$ cat config.mk
export PLATFORM = ihp-sg13g2
export DESIGN_NAME = rnd_symbol_collector
export DESIGN_NICKNAME = d
export VERILOG_FILES = /design/src/rtl/rnd_pkg.sv /design/src/rtl/rnd_collect_counter.sv /design/src/rtl/rnd_symbol_collector.sv
export SDC_FILE = /design/constraint.sdc
export NUM_CORES = 1
export LEC_CHECK = 0
export ABC_CLOCK_PERIOD_IN_PS = 1900
export BUFFER_PORTS_ARGS = -buffer_cell sg13g2_buf_2
export CORE_AREA = 20 20 83 86
export CTS_BUF_LIST = sg13g2_buf_16
export DETAILED_ROUTE_END_ITERATION = 10
export DIE_AREA = 0 0 103 106
export PLACE_DENSITY = 0.6
export SETUP_SLACK_MARGIN = 0.5
export SYNTH_ARGS = -nofsm -noshare
export SYNTH_HDL_FRONTEND = slang
export SYNTH_SLANG_ARGS = --single-unit
export TNS_END_PERCENT = 20
$ cat constraint.sdc
create_clock -name clk -period 1.9 [get_ports clk]
set_input_delay 0.57 -clock clk [delete_from_list [all_inputs] [get_ports clk]]
set_output_delay 0.57 -clock clk [all_outputs]
set_load 0.01 [all_outputs]
$ cat src/rtl/rnd_pkg.sv
// Shared constants and state encoding for the RND symbol collector.
package rnd_pkg;

    localparam int SYM_W = 2;

    typedef enum logic [1:0] {
        ST_IDLE = 2'd0,
        ST_FILL = 2'd1,
        ST_FULL = 2'd2
    } state_t;

endpackage

$ cat src/rtl/rnd_collect_counter.sv
// Symbol counter with sync init/enable; co flags the TERMINAL count and
// the next enabled step wraps back to zero.
module rnd_collect_counter #(
    parameter int               WIDTH    = 2,
    parameter logic [WIDTH-1:0] TERMINAL = '1
) (
    input  logic clk,
    input  logic rst,
    input  logic init,
    input  logic en,
    output logic co
);

    logic [WIDTH-1:0] count;

    assign co = (count == TERMINAL);

    always_ff @(posedge clk) begin
        if (rst || init) begin
            count <= '0;
        end else if (en) begin
            count <= co ? '0 : count + WIDTH'(1);
        end
    end

endmodule

$ cat src/rtl/rnd_symbol_collector.sv
// Packs NSYM 2-bit RND symbols into a word behind a valid/ready handoff.
// Optional even-parity output under macro RND_COLLECT_PARITY_EN.
//
//  state   | meaning
//  --------+-----------------------------------------------
//  ST_IDLE | no symbols held, ready for the first symbol
//  ST_FILL | partial word, 0 < count < NSYM
//  ST_FULL | word complete, waiting on out_ready
module rnd_symbol_collector
    import rnd_pkg::*;
#(
    parameter int NSYM      = 4,
    parameter int CNT_WIDTH = 2
) (
    input  logic                  clk,
    input  logic                  rst,
    input  logic                  clr,
    input  logic                  sym_valid,
    input  logic [SYM_W-1:0]      sym,
    output logic                  sym_ready,
    output logic                  word_valid,
    output logic [SYM_W*NSYM-1:0] word,
    input  logic                  out_ready
`ifdef RND_COLLECT_PARITY_EN
    ,
    output logic                  word_par
`endif
);

    localparam int WORD_W = SYM_W * NSYM;

    state_t              state;
    logic                ready_q;
    logic                accept;
    logic                last_sym;
    logic [WORD_W-1:0]   next_word;

    // Reset holds the generator off for the whole reset cycle.
    assign sym_ready = ready_q & ~rst;
    assign accept    = sym_valid & sym_ready;
    assign next_word = {word[WORD_W-SYM_W-1:0], sym};

    rnd_collect_counter #(
        .WIDTH    (CNT_WIDTH),
        .TERMINAL (CNT_WIDTH'(NSYM - 1))
    ) u_cnt (
        .clk  (clk),
        .rst  (rst),
        .init (clr),
        .en   (accept),
        .co   (last_sym)
    );

    always_ff @(posedge clk) begin
        if (rst || clr) begin
            state      <= ST_IDLE;
            word       <= '0;
            word_valid <= 1'b0;
            ready_q    <= 1'b1;
        end else begin
            case (state)
                ST_IDLE: begin
                    if (accept) begin
                        word  <= next_word;
                        state <= ST_FILL;
                    end
                end
                ST_FILL: begin
                    if (accept) begin
                        word <= next_word;
                        if (last_sym) begin
                            state      <= ST_FULL;
                            word_valid <= 1'b1;
                            ready_q    <= 1'b0;
                        end
                    end
                end
                ST_FULL: begin
                    if (out_ready) begin
                        state      <= ST_IDLE;
                        word_valid <= 1'b0;
                        ready_q    <= 1'b1;
                    end
                end
                default: begin
                    state      <= ST_IDLE;
                    word_valid <= 1'b0;
                    ready_q    <= 1'b1;
                end
            endcase
        end
    end

`ifdef RND_COLLECT_PARITY_EN
    // Tracks word exactly: only accepts change word outside reset/clr.
    always_ff @(posedge clk) begin
        if (rst || clr) begin
            word_par <= 1'b0;
        end else if (accept) begin
            word_par <= ^next_word;
        end
    end
`endif

endmodule

==> impl_metrics.yaml, run 1 <==
clock_network:
  path_clk_slew_ps: 20
  hold_buffers: 0
  root_buffer: "buf_16"
  cts_setup_buffers: 0
  cts.sinks: 14
  htreeDepth: 1
  cts_made_buffers: 3
  cts_tree: "built"
  clk_path_buf_depth: 2
  cts_resized: 0
  insertion_delay_ps: 120
sta:
  fin_skew_ps: 0.744
  maxSlewHeadroom_pct: 91.2
  hold_violations: 0
  setup_viol: 0
  worst_pin_slew_ps: 222
  fmax_mhz: 738
  fin_tns_setup_ps: 0
  finalCritPeriodShare_pct: 71.4
  grt_setup_unrepaired: "no"
  period_needed_ps: 1360
  drv_fanout: 0
  slew_violations: 0
worst_setup_path:
  startpoint_type: "input port"
  worstPathRequired_ps: 1330
  worstPathArrival_ps: 790
  critPathKind: "in -> out"
  crit_path_max_incr_delay_ps: 90
  cp_slowest_cell: "buf_2"
  crit_chain: "buf_2 -> nor2b_1 -> buf_2"
  cp_top_family: "buffers and inverters"
  endpoint_kind: "primary output"
  critPathMaxFanout: 4
  cp_common_cell: "buf_2"
  critical_path_buf_inv_count: 2
pwr:
  leakage_nw: 145
  vdd_drop_max_mv: 1.25
  powerDensity_mw_per_mm2: 467
  p_sw_share_pct: 12.4
  power_frac_comb_pct: 3.5
  p_seq_share_pct: 54.7
  pwr-share-clk_pct: 41.7
  p_sw_w: 0.0000907
  power.internal_w: 0.000642
detailed_routing:
  drc_errors: 0
  dr.pass1.iters: 2
  wl_mm: 1.77
  vias_per_cell: 4.87
  first_iter_violations: 5
  post_drt_wl_per_cell_um: 19.0
  via_count: 453
  detail-route-antenna-nets: 0
synthesis:
  ys_ff_latch: 14
  synth_top_area_share_pct: 57.2
  synth_warnings: 1
  synth_area_leader_cell: "dfrbpq_1"
  seq_area_frac_synth_pct: 57.2
  synth_area_per_cell_um2: 19.7
  synth.distinct_cells: 23
  synth_area_mm2: 0.00120
  synthTopCellsByArea: "dfrbpq_1, mux2_1, and2_1"
  syn-instance-count: 61
final_layout:
  final_cell_mix: "buf_2, dfrbpq_1, tiehi, and2_1, mux2_1"
  layout_commonest_cell: "buf_2"
  multi_input_area_um2: 474
  drive_above_1_share_pct: 22.6
  diodes: 0
  area_growth_pct: 30.7
  final_nets: 102
  seqCellArea_um2: 686
  post-route-util_pct: 41.5
  fillers: 234
global_routing:
  track_usage_pct: 2.51
  grt_max_degree: 9
  grt_pass1_wl_mm: 2.99
  antenna_found_initial: 0
  grt_pass1_vias: 514
  overflow: 0
floorplanning:
  pin_count: 17
  die_h_um: 106
  rows: 16
  die_area_mm2: 0.0109
  core_mm2: 0.00377
  start_util_pct: 31.8
  fp.dieW_um: 103
  nWellTaps: 0
placed_design:
  gp_congestion: 0.473
  numPortBuffers: 16
run:
  max_cap_violations: 0
run_status:
  status: "completed"
hold_path:
  min_path_type: "reg -> reg"
## worst paths after layout
path | slack (ps) | to | depth (start not counted) | start
setup / recovery | 540 | sym_ready | 3 | rst
hold / removal | 310 | word_valid$_SDFFE_PP0P_ | 2 | word_valid$_SDFFE_PP0P_
setup reg to reg | 1030 | ready_q$_SDFFE_PP1P_ | 4 | ready_q$_SDFFE_PP1P_
hold reg to reg | 310 | word_valid$_SDFFE_PP0P_ | 2 | word_valid$_SDFFE_PP0P_
## stage by stage
stage               total power [W]  cell area, µm²  setup WS [ps]  instances  hold slack [ps]
floorplan                  0.000421            1290            670         74              288
global placement           0.000429            1430            550         90              305
detailed placement         0.000429            1430            551         90              309
CTS                        0.000740            1570            548         93              315
global route               0.000753            1570            540         93              343
finish                     0.000733            1570            544         93              314
## registers in the layout, summed over array words and instances (netlist names)
register     count
word_valid       1
ready_q          1
u_cnt.count      2
state            2
word             8
## synth_stat cells, drive strengths merged
cell type / n
o21ai: 2
mux2: 8
nand2: 2
dfrbpq: 14
a221oi: 1
a21oi: 2
nor2: 5
nor2b: 2
nand3: 1
inv: 2
nand2b: 1
tiehi: 1
nand3b: 1
a21o: 1
or3: 2
nor4: 1
and2: 10
xnor2: 1
or2: 2
buf: 2
## power groups by stage
stage	clock network [W]	logic (W)	registers [W]
after floorplan	0	0.0000176	0.000404
after global placement	0	0.0000255	0.000404
after detailed placement	0	0.0000256	0.000404
after CTS	0.000313	0.0000257	0.000401
after global routing	0.000323	0.0000291	0.000401
final	0.000306	0.0000257	0.000401
## cells by family (layout without fill, tap and decap cells)
logic type | count (synthesis) | in the layout | synth area share, %
AO/OA/AOI/OAI | 6 | 6 | 5.30
XOR/XNOR | 1 | 1 | 1.21
buffers and inverters | 4 | 23 | 2.72
flip-flops | 14 | 14 | 57.2
multiplexers | 8 | 8 | 12.1
other | 1 | 14 | 0.605
AND/OR/NAND/NOR | 27 | 27 | 20.9
## area by class of cell
| class | instances | share of cell area (%) |
|---|---|---|
| Sequential cell | 14 | 43.8 |
| Timing Repair Buffer | 18 | 10.2 |
| Clock buffer | 3 | 8.68 |
| Inverter | 2 | 0.694 |
| Multi-Input combinational cell | 42 | 30.2 |
| Tie cell | 14 | 6.48 |
## tightest hold or removal path: cells and delay by family (launching register included)
| kind | cells | cell delay, ps |
|---|---|---|
| AOI/OAI and AO/OA | 1 | 60 |
| buffers and inverters | 1 | 40 |
| DFF | 1 | 180 |
## layer usage
| layer | track usage [%] | up-vias | wire length [µm] |
|---|---|---|---|
| Metal5 | 0 | - | 0 |
| Metal3 | 4.61 | 0 | 841 |
| Metal4 | 0 | 0 | 0 |
| Metal2 | 5.56 | 188 | 927 |
| Metal1 | - | 265 | - |
(Power assumes the default switching activity.)
==> run 2, diff against run 1 <==
Settings changed: ABC_CLOCK_PERIOD_IN_PS 1900 to 1400.
Clock period 1.9 ns to 1.4 ns, I/O delays scaled along.
==> run 2 against run 1 <==
Worst setup slack worse by 180 ps. Sequential power up 36%. Clock power is 37% higher. Routed wire length is 11% higher.
==> impl_metrics.yaml, run 2 (synthesis results as in run 1) <==
floorplanning:
  die_area_mm2: 0.0109
  pin_count: 17
  rows: 16
  nWellTaps: 0
  core_mm2: 0.00377
  die_h_um: 106
  fp.dieW_um: 103
  start_util_pct: 31.8
sta:
  grt_setup_unrepaired: "yes"
  maxSlewHeadroom_pct: 95.0
  fin_ws_ps: 369
  setup_viol: 0
  fmax_mhz: 970
  fin_skew_ps: 0.286
  slew_violations: 0
  fin_tns_setup_ps: 0
  period_needed_ps: 1030
  drv_fanout: 0
  hold_violations: 0
  worst_pin_slew_ps: 125
  holdWs_ps: 310
  finalCritPeriodShare_pct: 73.7
detailed_routing:
  dr.pass1.iters: 3
  post_drt_wl_per_cell_um: 19.8
  via_count: 473
  detail-route-antenna-nets: 0
  vias_per_cell: 4.78
  first_iter_violations: 40
  drc_errors: 0
  wl_mm: 1.96
placed_design:
  numPortBuffers: 16
  gp_congestion: 0.507
  hpwl_mm: 1.48
  pre_cts_slack_ps: 199
worst_setup_path:
  critPathMaxFanout: 3
  regToRegSetupSlack_ps: 570
  endpoint_kind: "primary output"
  worstPathArrival_ps: 610
  worstPathRequired_ps: 980
  startpoint_type: "input port"
  critPathKind: "in -> out"
final_layout:
  largest_register_ffs: 8
  area_growth_pct: 40.5
  top_regs: "word: 8 flops, state: 2 flops, u_cnt.count: 2 flops"
  drive_above_1_share_pct: 25.3
  layout_commonest_cell: "buf_2"
  post-route-util_pct: 44.7
  final_nets: 108
  diodes: 0
  final_cell_mix: "buf_2, dfrbpq_1, tiehi, and2_1, mux2_1"
  regMostFlops: "word"
pwr:
  leakage_nw: 139
  powerDensity_mw_per_mm2: 600
  vdd_drop_max_mv: 5.08
clock_network:
  path_clk_slew_ps: 20
  cts.sinks: 14
  cts_tree: "built"
  insertion_delay_ps: 120
  clk_path_buf_depth: 2
  htreeDepth: 1
  cts_made_buffers: 3
  root_buffer: "buf_16"
  hold_buffers: 0
global_routing:
  metal2_usage_pct: 5.93
  top_usage_layer: "Metal2"
  grtUsagemetal4_pct: 0
  track_usage_pct: 2.53
  grt_pass1_wl_mm: 2.97
  grt_max_degree: 9
  grt_pass1_vias: 512
  antenna_found_initial: 0
  use_metal3_pct: 4.41
  overflow: 0
hold_path:
  min_path_type: "reg -> reg"
run:
  max_cap_violations: 0
run_status:
  status: "completed"
==> run 2: cell types whose count changed in the layout (fill, tap and decap cells not counted), sizes merged <==
cell	before	now
buf	21	27
==> run 2: area by class of cell <==
| class | count | area [µm²] |
|---|---|---|
| clock buffer | 3 | 136 |
| inverter | 2 | 10.9 |
| fill | 240 | 2090 |
| timing repair buffer | 24 | 274 |
| multi-input combinational | 42 | 477 |
| sequential | 14 | 686 |
| tie | 14 | 102 |
==> run 2: where the power goes <==
part | switching, W | internal (W)
registers | 0.00000140 | 0.000543
logic | 0.0000208 | 0.0000286
clock network | 0.000106 | 0.000312
total | 0.000128 | 0.000883
==> run 2: critical path, cell delays in order <==
cell	delay [ps]
buf_16	60
nor2b_1	50
buf_2	90
==> run 2: per-layer routing <==
metal,share of wire (%),up-vias,wire length [µm]
Metal5,0,-,0
Metal4,1.2,0,23
Metal3,48,3,931
Metal2,51,191,1010
Metal1,-,279,-
==> run 2: through the flow <==
step | power [W] | instance area, µm² | cells
2_1_floorplan | 0.000572 | 1290 | 74
3_3_place_gp | 0.000583 | 1430 | 90
3_5_place_dp | 0.000583 | 1430 | 90
4_1_cts | 0.00102 | 1620 | 95
5_1_grt | 0.00104 | 1690 | 99
6_report | 0.00101 | 1690 | 99
==> run 2: path summary, 6_finish.rpt <==
kind	from	depth (start not counted)	endpoint
worst min register to register	word_valid$_SDFFE_PP0P_	2	word_valid$_SDFFE_PP0P_
worst min-delay path	word_valid$_SDFFE_PP0P_	2	word_valid$_SDFFE_PP0P_
worst max-delay path	rst	3	sym_ready
worst max register to register	ready_q$_SDFFE_PP1P_	4	word_valid$_SDFFE_PP0P_
==> run 2: what timing repair did <==
item                                    in CTS  in global routing
endpoints found under the hold margin        0                  0
resized for setup                            3                  4
endpoints found under the setup margin      15                 15
pin swaps                                    1                  3
setup buffers                                2                  4
